<file path="src/rtl/song_recorder_pkg.sv">
// Shared types and constants for the song recorder.
package song_recorder_pkg;

    typedef enum logic [1:0] {
        StIdle,
        StRecord,
        StPlay
    } state_e;

    localparam logic [3:0]  REST    = 4'd0;
    localparam int unsigned DUR_MAX = 255;
    localparam int unsigned ENTRY_W = 12;

    // Saturating increment of a segment duration in ticks.
    function automatic logic [7:0] dur_sat_inc(input logic [7:0] d);
        return (d == 8'(DUR_MAX)) ? d : d + 8'd1;
    endfunction

endpackage

</file>
<file path="src/rtl/song_recorder_tick_gen.sv">
// Free-running duration tick generator with synchronous clear.
module song_recorder_tick_gen
    import song_recorder_pkg::*;
#(
    parameter int unsigned TICK_CYCLES = 10_000_000
) (
    input  logic clk_i,
    input  logic rst_i,
    input  logic clr_i,
    output logic tick_o
);

    localparam int unsigned CntW = (TICK_CYCLES > 1) ? $clog2(TICK_CYCLES) : 1;

    logic [CntW-1:0] cnt_q, cnt_d;

    assign tick_o = (cnt_q == CntW'(TICK_CYCLES - 1));

    // Count up to TICK_CYCLES-1 and wrap; clear restarts a full tick period.
    always_comb begin
        cnt_d = cnt_q + CntW'(1);
        if (clr_i || tick_o) begin
            cnt_d = '0;
        end
    end

    // Counter register.
    always_ff @(posedge clk_i or posedge rst_i) begin
        if (rst_i) begin
            cnt_q <= '0;
        end else begin
            cnt_q <= cnt_d;
        end
    end

endmodule

</file>
<file path="src/rtl/song_recorder.sv">
// Records key presses as {note, duration} segments and replays them.
module song_recorder
    import song_recorder_pkg::*;
#(
    parameter int unsigned TICK_CYCLES = 10_000_000,
    parameter int unsigned DEPTH       = 32
) (
    input  logic       clk,
    input  logic       rst,
    input  logic [3:0] key_out,
    input  logic       key_out_on,
    input  logic       record_start,
    input  logic       stop,
    input  logic       play_start,
    output logic [3:0] note_to_play,
    output logic       play_note,
    output logic       recording,
    output logic       playing,
    output logic [5:0] entry_count,
    output logic       full,
    output logic       done
);

    localparam int unsigned IdxW = (DEPTH > 1) ? $clog2(DEPTH) : 1;

    state_e             state_q, state_d;
    logic [5:0]         count_q, count_d;
    logic               key_on_q;
    logic               seg_open_q, seg_open_d;
    logic [3:0]         seg_note_q, seg_note_d;
    logic [7:0]         dur_q, dur_d;
    logic [IdxW-1:0]    idx_q, idx_d;
    logic               done_q, done_d;
    logic               tick, tick_clr;
    logic               wr_en;
    logic [ENTRY_W-1:0] wr_data;
    logic [ENTRY_W-1:0] mem_q [DEPTH];
    logic [ENTRY_W-1:0] rd_entry;
    logic [7:0]         dur_tick, dur_wr;
    logic               key_rise, key_fall, key_chg;

    song_recorder_tick_gen #(
        .TICK_CYCLES(TICK_CYCLES)
    ) u_tick_gen (
        .clk_i (clk),
        .rst_i (rst),
        .clr_i (tick_clr),
        .tick_o(tick)
    );

    assign rd_entry = mem_q[idx_q];
    // dur_q counts ticks in the current segment (record) or entry (play).
    assign dur_tick = tick ? dur_sat_inc(dur_q) : dur_q;
    assign dur_wr   = (dur_tick == 8'd0) ? 8'd1 : dur_tick;
    assign key_rise = key_out_on & ~key_on_q;
    assign key_fall = ~key_out_on & key_on_q;
    // Only a held note can change pitch; a key already down at record start is ignored.
    assign key_chg  = key_out_on & key_on_q & seg_open_q & (seg_note_q != REST)
                      & (key_out != seg_note_q);

    // Next-state: mode control, segment tracking and replay sequencing.
    always_comb begin
        state_d    = state_q;
        count_d    = count_q;
        seg_open_d = seg_open_q;
        seg_note_d = seg_note_q;
        dur_d      = dur_tick;
        idx_d      = idx_q;
        done_d     = 1'b0;
        tick_clr   = 1'b0;
        wr_en      = 1'b0;
        wr_data    = {seg_note_q, dur_wr};
        unique case (state_q)
            StIdle: begin
                if (record_start) begin
                    state_d    = StRecord;
                    count_d    = '0;
                    seg_open_d = 1'b0;
                    seg_note_d = REST;
                end else if (play_start && (count_q != 6'd0)) begin
                    state_d = StPlay;
                    idx_d   = '0;
                end
            end
            StRecord: begin
                if (stop) begin
                    // A trailing rest carries no information and is dropped.
                    wr_en   = seg_open_q && (seg_note_q != REST);
                    state_d = StIdle;
                end else if (key_rise || key_chg) begin
                    wr_en      = seg_open_q;
                    seg_open_d = 1'b1;
                    seg_note_d = key_out;
                    dur_d      = '0;
                    tick_clr   = 1'b1;
                end else if (key_fall && seg_open_q) begin
                    wr_en      = 1'b1;
                    seg_note_d = REST;
                    dur_d      = '0;
                    tick_clr   = 1'b1;
                end
                if (wr_en) begin
                    count_d = count_q + 6'd1;
                    if (count_d == 6'(DEPTH)) begin
                        state_d = StIdle;
                    end
                end
            end
            StPlay: begin
                if (stop) begin
                    state_d = StIdle;
                end else if (tick && (dur_tick >= rd_entry[7:0])) begin
                    dur_d    = '0;
                    tick_clr = 1'b1;
                    if ((6'(idx_q) + 6'd1) == count_q) begin
                        state_d = StIdle;
                        done_d  = 1'b1;
                    end else begin
                        idx_d = idx_q + IdxW'(1);
                    end
                end
            end
            default: state_d = StIdle;
        endcase
        if (state_d != state_q) begin
            tick_clr = 1'b1;
            dur_d    = '0;
        end
    end

    // Control and segment registers.
    always_ff @(posedge clk or posedge rst) begin
        if (rst) begin
            state_q    <= StIdle;
            count_q    <= '0;
            key_on_q   <= 1'b0;
            seg_open_q <= 1'b0;
            seg_note_q <= REST;
            dur_q      <= '0;
            idx_q      <= '0;
            done_q     <= 1'b0;
        end else begin
            state_q    <= state_d;
            count_q    <= count_d;
            key_on_q   <= key_out_on;
            seg_open_q <= seg_open_d;
            seg_note_q <= seg_note_d;
            dur_q      <= dur_d;
            idx_q      <= idx_d;
            done_q     <= done_d;
        end
    end

    // Song memory; contents are qualified by entry_count, so no reset.
    always_ff @(posedge clk) begin
        if (wr_en) begin
            mem_q[count_q[IdxW-1:0]] <= wr_data;
        end
    end

    assign recording    = (state_q == StRecord);
    assign playing      = (state_q == StPlay);
    assign note_to_play = playing ? rd_entry[11:8] : REST;
    assign play_note    = playing && (rd_entry[11:8] != REST);
    assign entry_count  = count_q;
    assign full         = (count_q == 6'(DEPTH));
    assign done         = done_q;

endmodule

</file>
<file path="config.mk">
export PLATFORM = ihp-sg13g2
export DESIGN_NAME = song_recorder
export DESIGN_NICKNAME = d
export VERILOG_FILES = /design/src/rtl/song_recorder_pkg.sv /design/src/rtl/song_recorder_tick_gen.sv /design/src/rtl/song_recorder.sv
export SDC_FILE = /design/constraint.sdc
export NUM_CORES = 1
export LEC_CHECK = 0
export BUFFER_PORTS_ARGS = -buffer_cell sg13g2_buf_4
export CORE_ASPECT_RATIO = 1.75
export CORE_MARGIN = 20
export CORE_UTILIZATION = 55
export CTS_CLUSTER_SIZE = 8
export DETAILED_ROUTE_END_ITERATION = 8
export PLACE_DENSITY_LB_ADDON = 0.2
export SLEW_MARGIN = 30
export SYNTH_ARGS = -nofsm -noshare
export SYNTH_HDL_FRONTEND = slang
export SYNTH_SLANG_ARGS = --single-unit
</file>
<file path="constraint.sdc">
create_clock -name clk -period 2.3 [get_ports clk]
set_clock_uncertainty 0.1 [all_clocks]
set_input_delay 0.115 -clock clk [delete_from_list [all_inputs] [get_ports clk]]
set_output_delay 0.115 -clock clk [all_outputs]
set_load 0.02 [all_outputs]
</file>
==> key figures, run 1 <==
Outcome
  – Run status: finished with violations
  – Failing checks: setup timing

Critical path
  – Register-to-Register Path Depth: 16
  – CP Data Required Time: 2370 ps
  – Crit start category: register
  – Critical path peak fanout: 7
  – CP Data Arrival Time: 2390 ps
  – Setup CP Type: reg2reg
  – Crit. End Element: register

Placed design
  – GPL Wtd Cong: 0.477
  – Post-DP Area: 43000 µm²
  – Setup WS pre-CTS: -72.5 ps
  – Port bufs: 24
  – Placed insts: 2320
  – Hpwl dp: 58.7 mm

Die
  – Initial Utilization: 0.560
  – Core Footprint: 69900 µm²
  – I/O pins: 25
  – Die Height: 393 µm
  – Overall die width: 242 µm
  – # rows: 92
  – Die area: 95000 µm²
  – N_taps: 0

Synthesis
  – Post-synth top area share: 0.545
  – Mapped cell area: 39200 µm²
  – Count leader, synth: dfrbpq_1
  – Flops & latches, synth: 436
  – Synth top area cells: dfrbpq_1 55%, mux2_1 18%, mux4_1 5.4%
  – Synthesis warning total: 1
  – Synthesized area per cell: 21.1 µm²
  – Register area share after synthesis: 0.545
  – Syn Inst Count: 1852
  – Leading area contributor after synthesis: dfrbpq_1
  – Predominant post-synthesis flop cell: dfrbpq_1
  – Unique cell type count in the Yosys netlist: 37
  – Commonest cells post-synth: 436 x dfrbpq_1, 386 x mux2_1, 192 x nor2_1

Power
  – Tot Pwr: 20.5 mW
  – Pwr Density: 439 nW/µm²
  – Peak VDD IR: 10900 µV
  – Leakage: 1760 nW

Hold path
  – Worst hold stages: 2
  – Hold crit path type: reg2reg

Timing
  – Unrepaired setup endpoints after global routing: true
  – Period utilization: 1.01
  – Crit path time final: 2320 ps
  – Slew HR: 0.731
  – Slew @ Worst Pin: 674 ps
  – Worst setup margin: -18.5 ps
  – Fin. max-slew vios: 0
  – Final Hold Fails: 0
  – Max-fanout violation count: 0
  – Fmax: 431 MHz
  – Final setup fails: 8

Routing
  – DRC viols: 0
  – Vias per cell: 6.20
  – Via count: 15000
  – DRT Pass-1 Iters: 4
  – Total routed wirelength: 76.0 mm
  – WL per Instance: 31.3 µm
  – Post-DRT Antenna Nets: 0
  – DRT iter0 DRCs: 902

Clock network
  – H-tree depth: 3
  – Num CTS Buffers: 64
  – CTS tree: done
  – Skew-Pair Late Insertion Delay: 300 ps
  – Clock-pin slew on the worst setup and hold paths: 30 ps
  – Clock sinks: 436
  – Root buffer cell: buf_16
  – Max clock buf depth: 3

Global routing
  – Grt ovf: 0
  – Vias in the first global route: 15200
  – Busiest grt layer: Metal2
  – Metal3 Usage GRT: 0.144
  – Metal2 Use GR: 0.287
  – Initial antenna violation count: 0
  – First-pass GRT wire length: 114 mm
  – Metal4 Use GR: 0.00319
  – GRT Total Usage: 0.105
  – Largest net degree at the start of global routing: 9

Finish
  – Final Non-Filler Cells: 2426
  – Register Area: 21400 µm²
  – # diodes: 0
  – Area grow syn2layout: 19.5%
  – Nets: 2436
  – Design Area, Final: 46800 µm²
  – Post-layout util: 0.669
  – Multi-input gate area: 15900 µm²
  – Fraction of layout cells with a size suffix above 1: 0.102
  – Fillers: 3165

Run
  – Max Cap Violations: 0
## cell usage in the layout, fill, tap and decap left out, types with 6 or more instances in the layout
master | Yosys | layout
buf_8 | 7 | 31
o21ai_1 | 97 | 97
buf_2 | 56 | 56
inv_1 | 24 | 24
mux2_1 | 386 | 385
buf_16 | 0 | 69
and2_1 | 25 | 25
nor2_2 | 2 | 7
tiehi | 1 | 384
a21oi_2 | 1 | 6
nand2_1 | 110 | 107
a22oi_1 | 21 | 21
dlygate4sd3_1 | 0 | 8
or2_1 | 16 | 16
buf_4 | 17 | 43
or4_1 | 13 | 13
dfrbpq_1 | 436 | 433
buf_1 | 148 | 211
mux4_1 | 56 | 56
nor4_2 | 4 | 11
nand3_1 | 14 | 14
nand4_1 | 11 | 11
xor2_1 | 13 | 13
xnor2_1 | 19 | 19
a21oi_1 | 71 | 66
nor2_1 | 192 | 187
nand2b_1 | 26 | 24
nor2b_1 | 13 | 10
nor3_1 | 14 | 11
nor4_1 | 32 | 25
a21o_1 | 8 | 8
## metrics by stage
stage / hold WS, ps / TNS (ps)
detailed placement: 124 / -443
floorplan: 47.2 / 0
CTS: 135 / 0
finish: 182 / -123
global route: 124 / -1960
global placement: 122 / -197
## flip-flops by register name (all words and copies together) (netlist names)
name and count:
key_on_q 1, state_q 2, seg_open_q 1, seg_note_q 4, done 1, dur_q 8, entry_count 6, u_tick_gen.cnt_q 24
mem_q 384, idx_q 5
## critical path, stage by stage (launching register included)
cell and delay, ps:
dfrbpq_1 170, or4_1 210, or4_1 270, buf_8 110, nor4_2 150, buf_2 130
a22oi_1 160, buf_1 110, nor2_1 60, or4_1 90, a22oi_1 70, buf_2 100
and2_1 80, buf_2 80, a22oi_1 90, buf_4 130, and2_1 90
## metal layers
metal   wire, µm  up-vias
Metal5        46        -
Metal4      2840        5
Metal3     29400      385
Metal2     43700     7066
Metal1         -     7589
## path summary, 6_finish.rpt
check,start,end,slack [ps]
worst max-delay path,u_tick_gen.cnt_q[21],dur_q[3],-20
worst max register to register,u_tick_gen.cnt_q[21],dur_q[3],-20
worst min-delay path,mem_q[10][5],mem_q[10][5],180
worst min register to register,mem_q[10][5],mem_q[10][5],180
max in group asynchronous,rst,idx_q[0],1510
min in group asynchronous,rst,u_tick_gen.cnt_q[1],270
## final cells by class
cell class	instances	share of cell area
clock buffers	65	0.0630
clock inverters	1	0.000233
inverters	24	0.00279
multi-input cells	1163	0.339
flip-flops and latches	436	0.456
tie cells	384	0.0595
repair buffers	353	0.0792
## cells by family (layout without fill, tap and decap cells)
logic type	count (synthesis)	count (layout)	share of synthesized area
xor+xnor	32	32	0.0119
flops	436	436	0.545
compound gates	200	200	0.0484
simple gates	488	488	0.106
buf+inv	252	443	0.0542
other cells	1	384	0.000185
mux	443	443	0.234
## where the power goes
group,switching [mW],internal (mW)
Sequential,0.0931,10.5
Combinational,1.59,2.03
Clock,2.19,4.11
## timing repair
| item | CTS | global route |
|---|---|---|
| resized for setup | 28 | 58 |
| pin swaps | 5 | 21 |
| setup buffers | 3 | 29 |
| endpoints found under the hold margin | 7 | 0 |
| hold buffers | 8 | 0 |
| cloned | 0 | 0 |
| endpoints found under the setup margin | 16 | 50 |
No activity file was read; power rests on OpenSTA's default activity.
==> run 2, diff against run 1 <==
--- a/config.mk
+++ b/config.mk
@@ -11,8 +11,10 @@
 export CORE_UTILIZATION = 55
 export CTS_CLUSTER_SIZE = 8
 export DETAILED_ROUTE_END_ITERATION = 8
+export GPL_ROUTABILITY_DRIVEN = 0
 export PLACE_DENSITY_LB_ADDON = 0.2
 export SLEW_MARGIN = 30
 export SYNTH_ARGS = -nofsm -noshare
 export SYNTH_HDL_FRONTEND = slang
+export SYNTH_HIERARCHICAL = 1
 export SYNTH_SLANG_ARGS = --single-unit
==> run 2 against run 1 <==
The run still ends with setup timing unresolved. First-iteration DRC count shrank 2.2%. Final cell count is 1.2% lower. Sequential power about the same. Die area is essentially flat. Flip-flop and latch count unchanged. Largest power group unchanged.
==> key figures, run 2 <==
Outcome
  – Run status: finished with violations
  – Failing checks: setup timing

Timing
  – Worst setup margin: -246 ps (-227 ps)
  – Slew @ Worst Pin: 452 ps (-223 ps)
  – Fin. max-slew vios: 0 (unchanged)
  – Hold slack: 47.6 ps (-135 ps)
  – Slew HR: 0.820 (+0.0888)
  – Fmax: 393 MHz (-8.9%)
  – Setup TNS: -6800 ps (-6670 ps)
  – Unrepaired setup endpoints after global routing: true
  – Crit path time final: 2550 ps (+227 ps)
  – Final setup fails: 39 (+31)
  – Final Hold Fails: 0 (unchanged)
  – Period utilization: 1.11 (+0.0988)
  – Max-fanout violation count: 0 (unchanged)

Finish
  – Multi-input gate area: 15300 µm² (-3.3%)
  – Commonest non-fill, non-tap cell in the layout: dfrbpq_1
  – Fraction of layout cells with a size suffix above 1: 0.122 (+0.0200)
  – Design Area, Final: 47100 µm² (+0.59%)
  – # diodes: 0 (unchanged)
  – Final Non-Filler Cells: 2397 (-1.2%)
  – Max FFs per register: 384 (unchanged)
  – Nets: 2407 (-1.2%)
  – Fillers: 3061 (-3.3%)
  – Register Area: 21400 µm² (about the same)
  – Area grow syn2layout: 20.3%
  – Leading cell types in the layout, fill and taps excluded: 429 x dfrbpq_1, 384 x tiehi, 266 x mux2_1

Synthesis
  – Simple-gate share of the synthesized area: 0.0987 (-0.00734)
  – Register area share after synthesis: 0.546 (about the same)
  – Syn Inst Count: 1723 (-7.0%)
  – Synthesized area per cell: 22.7 µm² (+7.5%)
  – Compound-Gate Fraction of Synth Area: 0.0557 (+0.00730)
  – Post-synthesis mux area share: 0.223 (-0.0113)
  – Commonest cells post-synth: 436 x dfrbpq_1, 266 x mux2_1, 185 x nand2_1
  – Mapped cell area: 39200 µm² (about the same)
  – Post-synth top area share: 0.546 (about the same)
  – Predominant post-synthesis flop cell: dfrbpq_1
  – Unique cell type count in the Yosys netlist: 42 (+14%)
  – Synthesis warning total: 4 (+3)
  – Synth top area cells: dfrbpq_1 55%, mux2_1 12%, mux4_1 9.9%
  – Largest family of logic cells by synthesized area: multiplexers
  – Xor-xnor portion of the synthesized cell area: 0.0100 (-0.00185)
  – Flops & latches, synth: 436 (unchanged)
  – Count leader, synth: dfrbpq_1
  – Leading area contributor after synthesis: dfrbpq_1

Routing
  – WL per Instance: 30.9 µm (-1.4%)
  – DRC viols: 0 (unchanged)
  – WL Metal4: 3.38 mm (+19%)
  – Vias per cell: 6.24 (+0.61%)
  – Post-DRT Antenna Nets: 0 (unchanged)
  – Via count: 15000 (-0.59%)
  – DRT iter0 DRCs: 882 (-2.2%)
  – Metal2 WL: 43.1 mm (-1.6%)
  – Metal3 WL: 27.6 mm (-6.1%)
  – DRT Pass-1 Iters: 5 (+1)
  – Total routed wirelength: 74.1 mm (-2.6%)

Global routing
  – First-pass GRT wire length: 112 mm (-2.1%)
  – Initial antenna violation count: 2 (+2)
  – Vias in the first global route: 15100 (-0.75%)
  – GRT Total Usage: 0.103 (-0.00200)
  – Grt ovf: 0 (unchanged)
  – Largest net degree at the start of global routing: 9 (unchanged)

Critical path
  – Reg-to-reg slack, setup: -250 ps (-230 ps)
  – Crit. End Element: register
  – R2R Path End: u_tick_gen/cnt_q[16]
  – Setup CP Type: reg2reg
  – CP Data Arrival Time: 2620 ps (+230 ps)
  – Register-to-Register Path Depth: 19 (+3)
  – RR Startpoint: u_tick_gen/cnt_q[10]
  – Crit start category: register
  – Critical path peak fanout: 8 (+1)
  – CP Data Required Time: 2370 ps (about the same)

Die
  – Core Footprint: 69900 µm² (unchanged)
  – N_taps: 0 (unchanged)
  – I/O pins: 25 (unchanged)
  – # rows: 92 (unchanged)
  – Die area: 95000 µm² (about the same)
  – Overall die width: 242 µm (about the same)
  – Die Height: 393 µm (about the same)
  – Initial Utilization: 0.560 (about the same)

Clock network
  – Skew-Pair Late Insertion Delay: 290 ps (about the same)
  – Clock sinks: 436 (unchanged)
  – H-tree depth: 3 (unchanged)
  – Max clock buf depth: 3 (unchanged)
  – Num CTS Buffers: 64 (unchanged)
  – Clock-pin slew on the worst setup and hold paths: 20 ps (about the same)
  – CTS tree: done
  – Root buffer cell: buf_16

Placed design
  – Placed insts: 2274 (-2.0%)
  – Port bufs: 24 (unchanged)
  – Hpwl dp: 56.1 mm (-4.4%)
  – Setup WS pre-CTS: -298 ps (-226 ps)
  – Post-DP Area: 43100 µm² (+0.11%)

Power
  – Leakage: 1770 nW (+0.70%)
  – Peak VDD IR: 6880 µV (-37%)
  – Pwr Density: 466 nW/µm² (+6.2%)

Run
  – Max Cap Violations: 0 (unchanged)

Hold path
  – Hold crit path type: in2async
-- run 2: cell count changes in the layout (fill, tap and decap cells not counted), sizes merged, moves of 10 or more --
cell   delta
o21ai    +76
nand3    +11
mux2    -121
nand2    +79
a21oi    -35
mux4     +46
nor4     -14
buf      +51
or4      -10
nor2    -101
-- run 2: cell families after synthesis --
group                  count (synthesis)
AND/OR/NAND/NOR                      451
flip-flops                           436
multiplexers                         368
AO/OA/AOI/OAI                        232
buffers and inverters                208
XOR/XNOR                              27
other                                  1
-- run 2: through the flow --
stage | total power [mW] | utilization
after floorplan | 14.5 | -
after global placement | 15.2 | 0.616
after detailed placement | 15.2 | 0.616
after CTS | 21.6 | 0.667
after global routing | 22.5 | 0.673
final | 21.9 | 0.673
-- run 2: layer usage --
layer / GRT usage / share of wire / vias up
Metal5: 0 / 0.000041 / -
Metal2: 0.287 / 0.58 / 6981
Metal1: - / - / 7542
Metal3: 0.136 / 0.37 / 431
Metal4: 0.00414 / 0.046 / 2
-- run 2: layout make-up --
class	count	area share
clock buffers	65	0.0626
clock inverters	1	0.000231
inverters	29	0.00374
multi-input cells	1078	0.326
flip-flops and latches	436	0.454
tie cells	384	0.0592
repair buffers	404	0.0948
-- run 2: what timing repair did --
| action | CTS | global route |
|---|---|---|
| setup endpoints to repair | 45 | 142 |
| pin swaps | 22 | 19 |
| gates resized for setup | 39 | 53 |
| setup buffers | 44 | 15 |
| hold buffers | 8 | 0 |
| hold endpoints to repair | 7 | 0 |
-- run 2: critical path, stage by stage, from the launching register on --
cell      delay, ps
dfrbpq_2        180
inv_2            30
nor4_2          140
nand4_1         130
buf_2           110
nor2_2          110
and4_1          210
and3_2          170
nand2_2          50
mux2_1          160
o21ai_1         110
nor4_2          110
o21ai_1          70
and4_2          120
o21ai_1         110
buf_4           130
inv_4            20
o21ai_1         110
buf_4           210
nor2_1           50
-- run 2: report_power, final --
group          total [mW]  switching (mW)  internal [mW]
Clock                6.28            2.17           4.11
Combinational        5.06            1.92           3.14
Sequential           10.6          0.0978           10.5
-- run 2: worst max-delay path by stage --
stage | end | start | slack (ps)
final | u_tick_gen/cnt_q[16] | u_tick_gen/cnt_q[10] | -250
after global routing | u_tick_gen/cnt_q[22] | u_tick_gen/cnt_q[10] | -400
after CTS | u_tick_gen/cnt_q[20] | u_tick_gen/cnt_q[12] | -230
after detailed placement | u_tick_gen/cnt_q[20] | u_tick_gen/cnt_q[17] | -300
after global placement | u_tick_gen/cnt_q[21] | u_tick_gen/cnt_q[17] | -250
after floorplan | u_tick_gen/cnt_q[15] | u_tick_gen/cnt_q[1] | -470
==> run 3, diff against run 2 <==
--- a/config.mk
+++ b/config.mk
@@ -7,12 +7,12 @@
 export LEC_CHECK = 0
 export BUFFER_PORTS_ARGS = -buffer_cell sg13g2_buf_4
 export CORE_ASPECT_RATIO = 1.75
-export CORE_MARGIN = 20
 export CORE_UTILIZATION = 55
 export CTS_CLUSTER_SIZE = 8
 export DETAILED_ROUTE_END_ITERATION = 8
 export GPL_ROUTABILITY_DRIVEN = 0
 export PLACE_DENSITY_LB_ADDON = 0.2
+export SKIP_LAST_GASP = 1
 export SLEW_MARGIN = 30
 export SYNTH_ARGS = -nofsm -noshare
 export SYNTH_HDL_FRONTEND = slang
==> run 3 against run 2 <==
Clock-buffer cell count unchanged. Critical path type unchanged. Total power shrank 0.92%. Register-to-register slack is essentially flat. The flow still finishes with violations (setup timing). Global-route usage increased by 0.29 points. Critical endpoint is now u_tick_gen/cnt_q[9].
==> key figures, run 3 (synthesized netlist as in run 2, its figures left out) <==
Power
  – Pwr Density: 468 nW/µm² (+0.35%)
  – Leakage: 1830 nW (+3.2%)
  – Peak VDD IR: 21700 µV (+210%)

Global routing
  – Largest net degree at the start of global routing: 9 (unchanged)
  – Grt ovf: 0 (unchanged)
  – Initial antenna violation count: 0 (-2)
  – First-pass GRT wire length: 111 mm (-0.87%)
  – Vias in the first global route: 15000 (-1.1%)
  – GRT Total Usage: 0.106 (+0.00294)

Clock network
  – CTS tree: done
  – Skew-Pair Late Insertion Delay: 290 ps (about the same)
  – Num CTS Buffers: 64 (unchanged)
  – Root buffer cell: buf_16
  – Clock-pin slew on the worst setup and hold paths: 20 ps (about the same)
  – H-tree depth: 3 (unchanged)
  – Max clock buf depth: 3 (unchanged)
  – Clock sinks: 436 (unchanged)

Critical path
  – Critical path peak fanout: 3 (-5)
  – Setup CP Type: reg2reg
  – Crit start category: register
  – CP Data Required Time: 2350 ps (-20 ps)
  – RR Startpoint: u_tick_gen/cnt_q[0]
  – Crit. End Element: register
  – CP Data Arrival Time: 2610 ps (about the same)
  – Register-to-Register Path Depth: 18 (-1)
  – R2R Path End: u_tick_gen/cnt_q[9]
  – Reg-to-reg slack, setup: -260 ps (about the same)

Timing
  – Max-fanout violation count: 0 (unchanged)
  – Crit path time final: 2560 ps (+12.9 ps)
  – Slew @ Worst Pin: 499 ps (+46.9 ps)
  – Final setup fails: 38 (-2.6%)
  – Final Hold Fails: 0 (unchanged)
  – Fmax: 391 MHz (-0.50%)
  – Period utilization: 1.11 (+0.00559)
  – Fin. max-slew vios: 0 (unchanged)
  – Unrepaired setup endpoints after global routing: true
  – Slew HR: 0.801 (-0.0187)
  – Worst setup margin: -259 ps (-12.9 ps)

Die
  – Die area: 91800 µm² (-3.3%)
  – Core Footprint: 70700 µm² (+1.1%)
  – # rows: 93 (+1.1%)
  – Initial Utilization: 0.554 (-0.00602)
  – I/O pins: 25 (unchanged)
  – N_taps: 0 (unchanged)
  – Overall die width: 237 µm (-2.1%)
  – Die Height: 388 µm (-1.3%)

Routing
  – WL per Instance: 31.5 µm (+1.8%)
  – Vias per cell: 6.22 (-0.37%)
  – Top layer in use: Metal4
  – DRC viols: 0 (unchanged)
  – Metal3 WL: 26.9 mm (-2.4%)
  – Total routed wirelength: 74.1 mm (+0.11%)
  – DRT Pass-1 Iters: 5 (unchanged)
  – WL Metal4: 3.93 mm (+16%)
  – Post-DRT Antenna Nets: 0 (unchanged)
  – Via count: 14700 (-2.0%)
  – Metal2 WL: 43.3 mm (+0.47%)
  – DRT iter0 DRCs: 774 (-12%)

Run
  – Max Cap Violations: 0 (unchanged)

Hold path
  – Min-delay src: mem_q[15][5]
  – Endpoint, Worst Hold: mem_q[15][5]
  – Hold crit path type: reg2reg
  – Worst hold stages: 2

Finish
  – Max FFs per register: 384 (unchanged)
  – # diodes: 0 (unchanged)
  – Commonest non-fill, non-tap cell in the layout: dfrbpq_1
  – Area grow syn2layout: 18.7%
  – Post-layout util: 0.658 (-0.0157)
  – Leading cell types in the layout, fill and taps excluded: 431 x dfrbpq_1, 384 x tiehi, 266 x mux2_1
  – Fraction of layout cells with a size suffix above 1: 0.117 (-0.00472)
  – Fillers: 3253 (+6.3%)
  – Nets: 2367 (-1.7%)

Outcome
  – Run status: finished with violations
  – Failing checks: setup timing

Placed design
  – Setup WS pre-CTS: -223 ps (+75.1 ps)
  – Port bufs: 24 (unchanged)
  – Hpwl dp: 56.9 mm (+1.4%)
run 3: changes by cell type in the layout (fill, tap and decap cells not counted), sizes merged:
| cell | change |
|---|---|
| dlygate4sd3 | +1 |
| buf | -41 |
run 3: metrics by stage:
step	setup TNS, ps	power (mW)	instance area, µm²	hold WS (ps)	instances
after global placement	-6930	15.1	42800	122	2263
final	-5980	21.7	46500	182	2357
after CTS	-2950	21.6	46200	174	2349
after global routing	-14110	22.2	46500	182	2357
after floorplan	-10140	14.5	42000	47.2	2106
after detailed placement	-6800	15.2	42800	125	2263
run 3: report_power, final:
group	internal, mW	switching (mW)
Combinational	2.94	1.90
Clock	4.11	2.20
Sequential	10.5	0.0940
Total	17.5	4.19
run 3: area by class of cell:
| cell class | count | area, µm² | share of cell area |
|---|---|---|---|
| Timing Repair Buffer | 364 | 3860 | 0.0831 |
| Multi-Input combinational cell | 1078 | 15300 | 0.330 |
| Sequential cell | 436 | 21400 | 0.460 |
| Tie cell | 384 | 2790 | 0.0600 |
| Clock inverter | 1 | 10.9 | 0.000234 |
| Clock buffer | 65 | 2950 | 0.0634 |
| Inverter | 29 | 174 | 0.00375 |
run 3: worst max-delay path by stage:
stage	start	to	slack, ps	cells after the start
2_1_floorplan	u_tick_gen/cnt_q[1]	u_tick_gen/cnt_q[15]	-470	25
3_3_place_gp	u_tick_gen/cnt_q[23]	u_tick_gen/cnt_q[1]	-220	18
3_5_place_dp	u_tick_gen/cnt_q[17]	u_tick_gen/cnt_q[13]	-220	18
4_1_cts	idx_q[0]	play_note	-190	12
5_1_grt	u_tick_gen/cnt_q[0]	u_tick_gen/cnt_q[9]	-450	19
6_report	u_tick_gen/cnt_q[0]	u_tick_gen/cnt_q[9]	-260	18
run 3: worst max-delay path: stages, from the launching register on:
cell and delay, ps:
dfrbpq_2 180, nand4_1 200, nor3_2 170, nand2_2 90
nor2_2 90, and4_1 190, and3_2 170, nand2_2 50
mux2_1 130, o21ai_1 110, buf_1 90, nand2b_1 60
and4_2 210, o21ai_1 70, buf_2 120, buf_1 90
buf_8 80, or4_1 160, o21ai_1 50
run 3: what timing repair did:
item | CTS | global route
setup endpoints to repair | 51 | 68
pin swaps | 22 | 5
gates resized for setup | 55 | 24
endpoints found under the hold margin | 9 | 0
hold buffers | 9 | 0
setup buffers | 13 | 8
run 3: metal layers:
layer	global-route usage	vias up
Metal1	-	7443
Metal2	0.291	6806
Metal3	0.139	403
Metal4	0.00739	0
Metal5	0	-
